File: src/rtl/seg_shift_rx.sv
// seg_shift_rx: serial-to-parallel receiver for the LSB-first 7-segment shift link
//   clk       system clock, rising edge
//   rst_n     asynchronous active-low reset
//   sen       shift enable, one bit per cycle while high
//   sin       serial data, LSB first, idles high
//   data      last complete frame, bit 0 = first bit received
//   valid     one-cycle pulse when data is updated
//   busy      registered, high while in SHIFT
//   err_short sticky, last frame ended early
//   err_long  sticky, a 0 was seen after a complete frame
module seg_shift_rx #(
   parameter int WIDTH = 64,
   parameter int CNT_W = 7
) (
   input  logic             clk,
   input  logic             rst_n,
   input  logic             sen,
   input  logic             sin,
   output logic [WIDTH-1:0] data,
   output logic             valid,
   output logic             busy,
   output logic             err_short,
   output logic             err_long
);
   typedef enum logic [1:0] {IDLE, SHIFT, HOLD} state_t;
   state_t           state, next;
   logic [WIDTH-1:0] sr, sr_nxt;
   logic [CNT_W-1:0] cnt;
   logic             last;
   // The oldest bit falls off the bottom; after WIDTH samples bit 0 is the first one.
   assign sr_nxt = {sin, sr[WIDTH-1:1]};
   assign last   = (cnt == CNT_W'(WIDTH - 1));
   always_ff @(posedge clk or negedge rst_n)
      if (!rst_n) state <= IDLE;
      else        state <= next;
   always_comb begin
      next = state;
      unique case (state)
         IDLE:    next = sen ? SHIFT : IDLE;
         SHIFT:   next = !sen ? IDLE : (last ? HOLD : SHIFT);
         HOLD:    next = sen ? HOLD : IDLE;
         default: next = IDLE;
      endcase
   end
   always_ff @(posedge clk or negedge rst_n)
      if (!rst_n) begin
         sr        <= '0;
         cnt       <= '0;
         data      <= '0;
         valid     <= 1'b0;
         busy      <= 1'b0;
         err_short <= 1'b0;
         err_long  <= 1'b0;
      end else begin
         valid <= 1'b0;
         busy  <= (next == SHIFT);
         unique case (state)
            IDLE:
               if (sen) begin
                  sr        <= {sin, {(WIDTH-1){1'b0}}};
                  cnt       <= CNT_W'(1);
                  err_short <= 1'b0;
                  err_long  <= 1'b0;
               end else cnt <= '0;
            SHIFT:
               if (sen) begin
                  sr  <= sr_nxt;
                  cnt <= cnt + 1'b1;
                  // WIDTH-th sample: publish on this same edge so valid follows the last bit.
                  if (last) begin
                     data  <= sr_nxt;
                     valid <= 1'b1;
                  end
               end else err_short <= 1'b1;
            HOLD:
               if (sen && !sin) err_long <= 1'b1;
            default: ;
         endcase
      end
endmodule

File: config.mk
export PLATFORM = asap7
export DESIGN_NAME = seg_shift_rx
export DESIGN_NICKNAME = d
export VERILOG_FILES = /design/src/rtl/seg_shift_rx.sv
export SDC_FILE = /design/constraint.sdc
export NUM_CORES = 1
export LEC_CHECK = 0
export CELL_PAD_IN_SITES_DETAIL_PLACEMENT = 0
export CELL_PAD_IN_SITES_GLOBAL_PLACEMENT = 2
export CORE_ASPECT_RATIO = 0.7
export CORE_MARGIN = 1.2
export CORE_UTILIZATION = 44
export CORNER = TC
export CTS_CLUSTER_DIAMETER = 10
export DETAILED_ROUTE_END_ITERATION = 8
export DONT_BUFFER_PORTS = 1
export PLACE_DENSITY = 0.91
export RECOVER_POWER = 100
export SETUP_SLACK_MARGIN = 15.0
export SLEW_MARGIN = 30
export SYNTH_ARGS = -nofsm -noshare
export SYNTH_HDL_FRONTEND = slang
export SYNTH_SLANG_ARGS = --single-unit
export TNS_END_PERCENT = 100
File: constraint.sdc
# times in ps, capacitances in fF
create_clock -name clk -period 340 [get_ports clk]
set_input_delay 34 -clock clk [delete_from_list [all_inputs] [get_ports clk]]
set_output_delay 34 -clock clk [all_outputs]
set_load 5 [all_outputs]
Word-level counts from Yosys, hierarchy flattened:

Index checks and enable logic that the tools add are counted.

* shift operators: 0
* bitwise logic cells: 0
* $lt $le $gt $ge: 0
* reduce and logical (&&, ||, !) cells: 10
* add/subtract/negate cells: 1
* muxes and demuxes: 19
* divide/modulo/power cells: 0
* eq/ne operators: 8
* multiply operators: 0

Operators by type and width (count)
* 2-to-1 mux 64 bit: 2
* one-hot mux 64 bit (2 select lines): 1
* one-hot mux 7 bit (2 select lines): 1
* AND reduction 3 bit: 4
* 2-to-1 mux 1 bit: 8
* != test 2 bit, second input constant: 4
* adder 7 x 1 -> 7 bit, second input constant: 1
* == test 7 x 6 -> 1 bit, second input constant: 1
* 2-to-1 mux 7 bit: 1
* 2-to-1 mux 2 bit: 3
* one-hot mux 2 bit (3 select lines): 1
* == test 2 x 1 -> 1 bit, second input constant: 2
* one-hot mux 1 bit (2 select lines): 2
* nonzero test 2 bit: 2
* == test 2 bit, second input constant: 1
* zero test 2 bit: 1
* AND reduction 2 bit: 1
* logical AND 1 bit: 1
* zero test 1 bit: 1

* bits in writable memories: 0
* latch bits: 0
* logic and storage cells: 46
* memories kept: 0
* ROM bits: 0
* register bits after elaboration: 141

Longest topological paths before layout:

Gate-level depths: netlist of the first run.

* word-level depth: 5
* depth in mapped cells: 7
* gate-level depth less buffers: 4

Least setup slack after synthesis of the first run:

Ideal clock, no wire load.

* path kind: register to register
* start: reg cnt[0]
* end: reg data[10]
* library setup time: 25.6 ps
* clock period less this slack: 287.5 ps
* arrival: 261.9 ps
* stages on the path, launching flop included: 7
* slack: 52.5 ps
* path through: DFFASRHQNx1 > OR4x1 > OR5x1 > BUFx3 > BUFx3 > AND2x2 > AOI21x1

* cells in the longest elaborated chain, start to end: 2

RTL lines
* from (decl): line 28 `logic [CNT_W-1:0] cnt;`
* from (signal assigned): line 68 `cnt <= cnt + 1'b1;`
* == test 7 x 6 -> 1 bit: line 32 `assign last = (cnt == CNT_W'(WIDTH - 1));`
* AND reduction 3 bit (no line)
* to (signal assigned): line 71 `data <= sr_nxt;`
* to (decl): line 19 `output logic [WIDTH-1:0] data,`

No other way between the ends.
A chain may end at the register's enable or synchronous reset.

Worst setup path after layout of the first run:

* start: reg cnt[2]
* end: reg data[46]

The elaborated chain is that of the path after synthesis.

==> results.json, run 1 <==
{
  "cpLargestDelayFamily": "simple AND/OR/NAND/NOR gates",
  "start_kind": "flip-flop",
  "crit_path_max_incr_delay_ps": 68,
  "clockBufferDepth": 2,
  "via_per_inst": 6.79,
  "cp.arrival_ps": 396,
  "synthTopCellsByArea": "DFFASRHQNx1 (60%), OAI21x1 (8.5%), AOI21x1 (8.3%)",
  "synth_largest_area_cell": "DFFASRHQNx1",
  "p_leak_nw": 78.7,
  "seqPwrFrac": 0.396,
  "path_buf_inv": 3,
  "fin_util": 0.521,
  "power_switching_uw": 249,
  "fin_crit_ps": 322,
  "core_area_sq_um": 196,
  "post_drt_wl_per_cell_microns": 1.96,
  "setup_viol": 0,
  "antenna_cells": 0,
  "drt.antenna.violating_nets": 0,
  "crit_path_end_kind": "flip-flop",
  "syn_area_per_cell_sq_um": 0.163,
  "place_hpwl_microns": 981,
  "area_delta_synth_final_pct": 15.4,
  "worst_pin_slew_ps": 316,
  "rsz0062_at_grt": "false",
  "start_util": 0.452,
  "portBuffers": 0,
  "htreeDepth": 4,
  "pwr_density_cell_nw_per_um2": 8540,
  "yosysWarningCount": 1,
  "clock_power_share": 0.545,
  "swShare": 0.286,
  "critPathSlowestCell": "DFFASRHQNx1",
  "clock_skew_ps": 4.93,
  "cts_tree": "done",
  "grt_use_total": 0.0702,
  "grt_remaining_overflow": 0,
  "fmax_ghz": 3.11,
  "synth_cell_types": 22,
  "peakVddDrop_mv": 4.47,
  "setup_slack_ps": 18.4,
  "place_ws_ps": 29.6,
  "cellInternalPower_uw": 622,
  "syn_inst": 543,
  "synth-seq-cells": 139,
  "cts_sinks": 139,
  "num_vias": 5368,
  "row_count": 43,
  "hold_path_class": "in2reg",
  "relSlewSlack": 0.0137,
  "synth.top_cell.area_share": 0.596,
  "drtIter0Drc": 165,
  "worstPathCellList": "OR4x1, OR5x1, BUFx6f, INVx3, BUFx10, AOI21x1",
  "yosysSeqAreaShare": 0.596,
  "root_buffer": "BUFx4",
  "final_layout_size_suffix_gt1_frac": 0.190,
  "clk_transition_reported_paths_ps": 15,
  "synth_area_sq_um": 88.3,
  "die_x_microns": 19.3,
  "firstDrtPassIters": 3,
  "clk_latency_ps": 83,
  "cp_max_fo": 23,
  "status": "finished, final reports clean",
  "gp_congestion": 0.514,
  "cts_inserted_buffers": 17,
  "wirelength_mm": 1.55,
  "io_pins": 72,
  "p_comb_frac": 0.059,
  "final_max_slew_viol_count": 0,
  "grt_max_degree": 116,
  "hold_viol": 0,
  "cap_violations": 0,
  "fin_setup_tns_ps": 0,
  "worst_ep_required_time_ps": 414,
  "period_share": 0.946,
  "grt_pass1_vias": 5077,
  "worstSetupPathType": "reg2reg",
  "die_h_microns": 14.3,
  "drc_errors": 0,
  "grt_pass1_wl_mm": 2.53,
  "finalNetCount": 696,
  "die_area_sq_um": 276
}
==> cell usage in the layout (no fill, tap or decap), drive strengths merged, types with 3 or more instances in the layout <==
cell type | synthesis | routed
NAND2 | 4 | 4
OAI21 | 64 | 64
OR3 | 66 | 66
AO21 | 6 | 6
TIEHI | 1 | 139
INV | 76 | 87
AND3 | 4 | 4
AND2 | 68 | 68
BUF | 36 | 49
OR2 | 3 | 3
OR4 | 3 | 3
AOI21 | 63 | 63
NOR2 | 3 | 3
DFFASRHQN | 139 | 139
==> layer usage <==
layer  routed length [microns]  track usage  vias to the layer above  part of all wire
M7                           0            0                        -                 0
M6                           0            0                        0                 0
M5                          44       0.0199                        0             0.028
M4                         120       0.0274                       49             0.077
M3                         721        0.126                      260              0.47
M2                         663        0.176                     3149              0.43
M1                           -            -                     1910                 -
==> sequential cells by signal, summed over array words and instances, names as in the netlist <==
name       flops
state          2
err_short      1
err_long       1
cnt            7
data          64
sr            63
valid          1
==> per-stage QoR <==
| step | cell area, sq um | std cells | power, mW | hold WS [ps] |
|---|---|---|---|---|
| after CTS | 102 | 788 | 0.874 | 5.77 |
| after global placement | 95.7 | 743 | 0.390 | 17.7 |
| after detailed placement | 95.7 | 743 | 0.391 | 19.1 |
| after global routing | 102 | 791 | 0.895 | 6.29 |
| after floorplan | 94.4 | 681 | 0.388 | 12.8 |
| final | 102 | 791 | 0.871 | 10.6 |
==> tightest hold or removal path, cell delays in order <==
cell and delay [ps]:
BUFx2 15, BUFx2 20, AO21x1 21, BUFx2 18
==> area by class of cell <==
| class | instances | area (sq um) |
|---|---|---|
| Multi-Input combinational cell | 291 | 29.5 |
| Sequential cell | 139 | 52.7 |
| Clock buffer | 21 | 4.18 |
| Tap cell | 86 | 2.51 |
| Clock inverter | 11 | 0.991 |
| Tie cell | 139 | 6.08 |
| Inverter | 76 | 3.35 |
| Timing Repair Buffer | 28 | 2.70 |
| Fill cell | 1021 | 93.6 |
==> kinds of logic (layout without fill, tap and decap cells) <==
family | after synthesis | in the layout | share of synthesized area
compound gates | 136 | 136 | 0.178
buf+inv | 112 | 136 | 0.0696
xor+xnor | 1 | 1 | 0.00182
simple gates | 154 | 154 | 0.154
other cells | 1 | 139 | 0.000495
flops | 139 | 139 | 0.596
==> Yosys cell counts <==
| library cell | instances |
|---|---|
| AO32x1 | 1 |
| TIEHIx1 | 1 |
| NAND2x1 | 4 |
| BUFx2 | 22 |
| XNOR2x2 | 1 |
| AND2x2 | 68 |
| OR5x1 | 1 |
| OR4x1 | 3 |
| AO21x1 | 6 |
| AO221x1 | 1 |
| DFFASRHQNx1 | 139 |
| AND4x1 | 1 |
| INVx1 | 76 |
| BUFx3 | 14 |
| OAI21x1 | 64 |
| OR2x2 | 3 |
| AND3x1 | 4 |
| OA21x2 | 1 |
| AND5x1 | 1 |
| AOI21x1 | 63 |
| OR3x1 | 66 |
| NOR2x1 | 3 |
==> power by group through the flow <==
stage	logic, mW	registers, mW	clock network [mW]
3_3_place_gp	0.0374	0.353	0
6_report	0.0511	0.345	0.475
3_5_place_dp	0.0378	0.353	0
4_1_cts	0.0502	0.345	0.479
5_1_grt	0.0546	0.345	0.496
2_1_floorplan	0.0347	0.353	0
==> path summary, 6_finish.rpt <==
path,slack [ps],cells past startpoint,to,start
worst max-delay path,18,6,data[46]$_DFFE_PN0P_,cnt[2]$_DFFE_PN0P_
worst min-delay path,11,4,sr[63]$_DFFE_PN0P_,sin
worst max register to register,18,6,data[46]$_DFFE_PN0P_,cnt[2]$_DFFE_PN0P_
worst min register to register,59,1,data[2]$_DFFE_PN0P_,sr[3]$_DFFE_PN0P_
max in group asynchronous,80,5,sr[16]$_DFFE_PN0P_,rst_n
min in group asynchronous,37,4,sr[8]$_DFFE_PN0P_,rst_n
==> what timing repair did <==
| action | 4_1_cts | 5_1_grt |
|---|---|---|
| setup buffers | 0 | 1 |
| hold buffers | 13 | 1 |
| hold endpoints to repair | 155 | 51 |
| endpoints found under the setup margin | 0 | 23 |
Power figures use the tool's default switching activity.
==> inputs of run 2 (changes only) <==
--- a/config.mk
+++ b/config.mk
@@ -12,12 +12,12 @@
 export CORE_UTILIZATION = 44
 export CORNER = TC
 export CTS_CLUSTER_DIAMETER = 10
+export CTS_CLUSTER_SIZE = 30
 export DETAILED_ROUTE_END_ITERATION = 8
 export DONT_BUFFER_PORTS = 1
 export PLACE_DENSITY = 0.91
 export RECOVER_POWER = 100
-export SETUP_SLACK_MARGIN = 15.0
-export SLEW_MARGIN = 30
+export SETUP_SLACK_MARGIN = 50.0
 export SYNTH_ARGS = -nofsm -noshare
 export SYNTH_HDL_FRONTEND = slang
 export SYNTH_SLANG_ARGS = --single-unit
==> results.json, run 2 (synthesis results as in run 1) <==
{
  "relSlewSlack": 0.182,
  "via_per_inst": 6.74,
  "setup_viol": 0,
  "regMostFlops": "data",
  "fin_util": 0.526,
  "dp_cells": 743,
  "worst_ep_required_time_ps": 402,
  "start_util": 0.452,
  "num_vias": 5367,
  "cap_violations": 0,
  "whs_endpoint": "sr[63]$_DFFE_PN0P_",
  "drtIter0Drc": 184,
  "final_max_slew_viol_count": 0,
  "antenna_cells": 0,
  "start_kind": "flip-flop",
  "gp_congestion": 0.514,
  "ff2ff_path_depth": 6,
  "p_comb_frac": 0.061,
  "cellInternalPower_uw": 623,
  "postPlaceCellArea_sq_um": 95.7,
  "clk_latency_ps": 83,
  "cts_tree": "done",
  "r2r-end": "data[8]$_DFFE_PN0P_",
  "area_delta_synth_final_pct": 16.4,
  "grt_remaining_overflow": 0,
  "rrSetupSlack_ps": 35,
  "grt_max_degree": 116,
  "post_drt_wl_per_cell_microns": 1.99,
  "power_switching_uw": 249,
  "fill_cells": 1026,
  "crit_path_end_kind": "flip-flop",
  "fin_area_sq_um": 103,
  "grt_pass1_wl_mm": 2.54,
  "hold_path_class": "in2reg",
  "portBuffers": 0,
  "stdcell_count": 796,
  "wirelength_mm": 1.59,
  "row_count": 43,
  "cts_inserted_buffers": 17,
  "peakVddDrop_mv": 4.59,
  "wl_m4_microns": 129,
  "grt_use_total": 0.0704,
  "hold_depth": 4,
  "place_hpwl_microns": 981,
  "die_x_microns": 19.3,
  "final_layout_size_suffix_gt1_frac": 0.196,
  "r2r_start": "cnt[0]$_DFFE_PN0P_",
  "wl_m2_microns": 674,
  "largest_register_ffs": 64,
  "cp.arrival_ps": 367,
  "largest_registers": "data (64), sr (63), cnt (7)",
  "clockBufferDepth": 2,
  "swShare": 0.286,
  "grt_pass1_vias": 5110,
  "status": "finished, final reports clean",
  "htreeDepth": 4,
  "clk_transition_reported_paths_ps": 15,
  "fin_crit_ps": 305,
  "setup_slack_ps": 35.0,
  "clock_power_share": 0.544,
  "m3_length_microns": 736,
  "root_buffer": "BUFx4",
  "finalNetCount": 701,
  "cp_max_fo": 11,
  "drc_errors": 0,
  "drt.antenna.violating_nets": 0,
  "cts_sinks": 139,
  "p_leak_nw": 80.9,
  "rsz0062_at_grt": "true",
  "core_area_sq_um": 196,
  "holdCritStartpoint": "sin",
  "die_h_microns": 14.3,
  "hold_viol": 0,
  "worstSetupPathType": "reg2reg",
  "seqPwrFrac": 0.395,
  "pwr_density_cell_nw_per_um2": 8480,
  "firstDrtPassIters": 4,
  "layout_common_cells": "DFFASRHQNx1 (139), TIEHIx1 (139), INVx1 (75)",
  "die_area_sq_um": 276,
  "fmax_ghz": 3.28,
  "worst_pin_slew_ps": 262,
  "place_ws_ps": 29.6,
  "clock_skew_ps": 4.98,
  "period_share": 0.897,
  "fin_setup_tns_ps": 0,
  "io_pins": 72
}
run 2: cell types whose count changed in the layout (fill, tap and decap cells not counted):
cell,before,now
BUFx12,0,1
BUFx12f,0,3
BUFx2,19,22
BUFx3,2,3
BUFx4,1,2
BUFx6f,5,0
BUFx8,0,1
INVx3,5,4
INVx5,2,3
run 2: per-layer routing:
layer	share of wire	vias up	global-route usage
M1	-	1920	-
M2	0.43	3130	0.175
M3	0.46	268	0.127
M4	0.081	49	0.0274
M5	0.028	0	0.0199
M6	0	0	0
M7	0	-	0
run 2: how the worst max path moves through the flow:
| stage | from | end | slack (ps) | depth (start not counted) |
|---|---|---|---|---|
| 6_report | cnt[0]$_DFFE_PN0P_ | data[8]$_DFFE_PN0P_ | 35 | 6 |
| 5_1_grt | cnt[2]$_DFFE_PN0P_ | data[1]$_DFFE_PN0P_ | 28 | 6 |
| 4_1_cts | state[0]$_DFF_PN0_ | busy | 50 | 3 |
| 3_5_place_dp | cnt[1]$_DFFE_PN0P_ | data[36]$_DFFE_PN0P_ | 30 | 6 |
| 3_3_place_gp | cnt[1]$_DFFE_PN0P_ | data[0]$_DFFE_PN0P_ | 33 | 6 |
| 2_1_floorplan | cnt[0]$_DFFE_PN0P_ | data[10]$_DFFE_PN0P_ | 53 | 6 |
run 2: repair_timing:
action | in CTS | in global routing
pin swaps | 1 | 2
hold buffers | 13 | 1
setup buffers | 3 | 1
cloned | 0 | 3
endpoints found under the hold margin | 155 | 4
endpoints found under the setup margin | 60 | 42
run 2: layout make-up:
| type | instances | area, sq um | share of cell area |
|---|---|---|---|
| Sequential cell | 139 | 52.7 | 0.512 |
| Multi-Input combinational cell | 291 | 29.5 | 0.286 |
| Tie cell | 139 | 6.08 | 0.0591 |
| Clock buffer | 21 | 4.18 | 0.0407 |
| Timing Repair Buffer | 33 | 3.57 | 0.0347 |
| Inverter | 76 | 3.38 | 0.0329 |
| Tap cell | 86 | 2.51 | 0.0244 |
| Clock inverter | 11 | 0.991 | 0.00964 |
run 2: worst max-delay path, cell delays in order (launching register included):
cell	delay, ps
DFFASRHQNx1	62
OR4x1	44
OR5x1	65
BUFx2	35
BUFx2	34
AND2x2	29
AOI21x1	12
run 2: power groups by stage:
| stage | registers, mW | logic [mW] | clock network, mW |
|---|---|---|---|
| after floorplan | 0.353 | 0.0347 | 0 |
| after global placement | 0.353 | 0.0374 | 0 |
| after detailed placement | 0.353 | 0.0378 | 0 |
| after CTS | 0.344 | 0.0520 | 0.479 |
| after global routing | 0.344 | 0.0563 | 0.496 |
| final | 0.345 | 0.0528 | 0.475 |
run 2: per-stage QoR:
step | hold slack (ps) | total power, mW
finish | 10.5 | 0.872
global route | 6.29 | 0.897
CTS | 5.77 | 0.875
detailed placement | 19.1 | 0.391
global placement | 17.7 | 0.390
floorplan | 12.8 | 0.388
==> inputs of run 3 (changes only) <==
--- a/config.mk
+++ b/config.mk
@@ -5,11 +5,11 @@
 export SDC_FILE = /design/constraint.sdc
 export NUM_CORES = 1
 export LEC_CHECK = 0
-export CELL_PAD_IN_SITES_DETAIL_PLACEMENT = 0
-export CELL_PAD_IN_SITES_GLOBAL_PLACEMENT = 2
+export CELL_PAD_IN_SITES_DETAIL_PLACEMENT = 1
+export CELL_PAD_IN_SITES_GLOBAL_PLACEMENT = 1
 export CORE_ASPECT_RATIO = 0.7
 export CORE_MARGIN = 1.2
-export CORE_UTILIZATION = 44
+export CORE_UTILIZATION = 52
 export CORNER = TC
 export CTS_CLUSTER_DIAMETER = 10
 export CTS_CLUSTER_SIZE = 30
==> results.json, run 3 (synthesis results as in run 1) <==
{
  "clock_skew_ps": 5.80,
  "largest_register_ffs": 64,
  "cts_inserted_buffers": 17,
  "grt-busiest-layer": "M2",
  "wirelength_mm": 1.67,
  "period_share": 0.910,
  "ff2ff_path_depth": 5,
  "worst_pin_slew_ps": 471,
  "grt_pass1_vias": 5181,
  "regMostFlops": "data",
  "die_x_microns": 18.0,
  "peakVddDrop_mv": 4.36,
  "status": "finished, violations left",
  "whs_endpoint": "sr[14]$_DFFE_PN0P_",
  "grt_max_degree": 101,
  "use_m4": 0.0301,
  "drtIter0Drc": 127,
  "via_per_inst": 6.88,
  "p_comb_frac": 0.060,
  "grt_use_total": 0.0866,
  "swShare": 0.264,
  "rrSetupSlack_ps": 31,
  "cp_max_fo": 27,
  "use_m2": 0.202,
  "final_layout_size_suffix_gt1_frac": 0.198,
  "place_hpwl_mm": 1.08,
  "fmax_ghz": 3.23,
  "cellInternalPower_uw": 644,
  "start_kind": "flip-flop",
  "row_count": 39,
  "use_m3": 0.173,
  "cts_tree": "done",
  "finalNetCount": 703,
  "drt.antenna.violating_nets": 0,
  "p_leak_nw": 80.2,
  "r2r_start": "cnt[2]$_DFFE_PN0P_",
  "setup_viol": 0,
  "start_util": 0.541,
  "violations": "max-slew violations",
  "hold_depth": 2,
  "largest_registers": "data (64), sr (63), cnt (7)",
  "final_max_slew_viol_count": 101,
  "post_drt_wl_per_cell_microns": 2.12,
  "hold_path_class": "in2reg",
  "worstSetupPathType": "reg2reg",
  "die_h_microns": 13.3,
  "holdCritStartpoint": "sen",
  "gp_congestion": 0.531,
  "fin_setup_tns_ps": 0,
  "r2r-end": "data[28]$_DFFE_PN0P_",
  "clk_latency_ps": 85,
  "worst_ep_required_time_ps": 402,
  "htreeDepth": 4,
  "num_vias": 5431,
  "drc_errors": 0,
  "die_area_sq_um": 239,
  "core_area_sq_um": 163,
  "layout_common_cells": "DFFASRHQNx1 (139), TIEHIx1 (139), INVx1 (75)",
  "hold_viol": 0,
  "clock_power_share": 0.546,
  "crit_path_end_kind": "flip-flop",
  "cap_violations": 0,
  "fill_cells": 1113,
  "fin_crit_ps": 309,
  "antenna_cells": 0,
  "grt_pass1_wl_mm": 2.69,
  "root_buffer": "BUFx4",
  "grt_remaining_overflow": 0,
  "crit_path_max_incr_delay_ps": 67,
  "worstPathCellList": "OR4x1, OR5x2, BUFx2, AND2x2, AOI21x1",
  "io_pins": 72,
  "area_delta_synth_final_pct": 16.0,
  "pwr_density_cell_nw_per_um2": 8540,
  "total_power_uw": 875,
  "critPathSlowestCell": "DFFASRHQNx1",
  "clockBufferDepth": 2,
  "relSlewSlack": -0.472,
  "cts_sinks": 139,
  "rsz0062_at_grt": "true",
  "clk_transition_reported_paths_ps": 15,
  "portBuffers": 0,
  "power_switching_uw": 231,
  "firstDrtPassIters": 4,
  "seqPwrFrac": 0.395,
  "cp.arrival_ps": 372
}
## run 3: critical path: cells and delay by family, from the launching register on
family | cells | cell delay [ps]
AOI/OAI and AO/OA | 1 | 13
buffers and inverters | 1 | 56
DFF | 1 | 67
and+or+nand+nor | 3 | 146
## run 3: layer usage
layer  up-vias  share of wire  routed length, microns
M7           -              0                       0
M6           0              0                       0
M5           0          0.025                      42
M4          53          0.085                     142
M3         311           0.51                     855
M2        3144           0.38                     633
M1        1923              -                       -
## run 3: metrics by stage
| stage | worst slack [ps] | hold slack, ps | utilization | instances | cell area, sq um |
|---|---|---|---|---|---|
| global placement | 30.9 | 17.3 | 0.586 | 738 | 95.6 |
| CTS | 50.0 | 6.69 | 0.627 | 785 | 102 |
| detailed placement | 21.5 | 15.4 | 0.586 | 738 | 95.6 |
| finish | 30.7 | 9.15 | 0.628 | 789 | 102 |
| floorplan | 52.5 | 12.8 | - | 681 | 94.4 |
| global route | 25.4 | 6.35 | 0.628 | 789 | 102 |
## run 3: power by group through the flow
stage          logic [mW]  registers, mW  clock network (mW)
3_3_place_gp       0.0375          0.353                   0
5_1_grt            0.0558          0.345               0.496
4_1_cts            0.0520          0.345               0.480
6_report           0.0522          0.345               0.478
2_1_floorplan      0.0347          0.353                   0
3_5_place_dp       0.0382          0.353                   0
## run 3: layout make-up
cell class              instances  area (sq um)  area share
well taps                      78          2.27      0.0222
flip-flops and latches        139          52.7       0.514
clock inverters                 4         0.321     0.00313
tie cells                     139          6.08      0.0593
clock buffers                  27          4.87      0.0475
inverters                      76          3.40      0.0332
multi-input cells             291          29.5       0.288
repair buffers                 35          3.35      0.0327
## run 3: worst max path at each step
stage / startpoint / end / slack [ps] / cells past startpoint
5_1_grt: cnt[2]$_DFFE_PN0P_ / data[28]$_DFFE_PN0P_ / 25 / 5
3_3_place_gp: cnt[1]$_DFFE_PN0P_ / data[57]$_DFFE_PN0P_ / 31 / 5
4_1_cts: cnt[2]$_DFFE_PN0P_ / data[45]$_DFFE_PN0P_ / 50 / 5
2_1_floorplan: cnt[0]$_DFFE_PN0P_ / data[10]$_DFFE_PN0P_ / 53 / 6
3_5_place_dp: cnt[1]$_DFFE_PN0P_ / data[29]$_DFFE_PN0P_ / 21 / 5
6_report: cnt[2]$_DFFE_PN0P_ / data[28]$_DFFE_PN0P_ / 31 / 5
## run 3: what timing repair did
item	CTS	global route
pin swaps	2	1
hold buffers	14	0
cloned	0	2
endpoints found under the setup margin	66	55
setup buffers	2	2
hold endpoints to repair	146	0
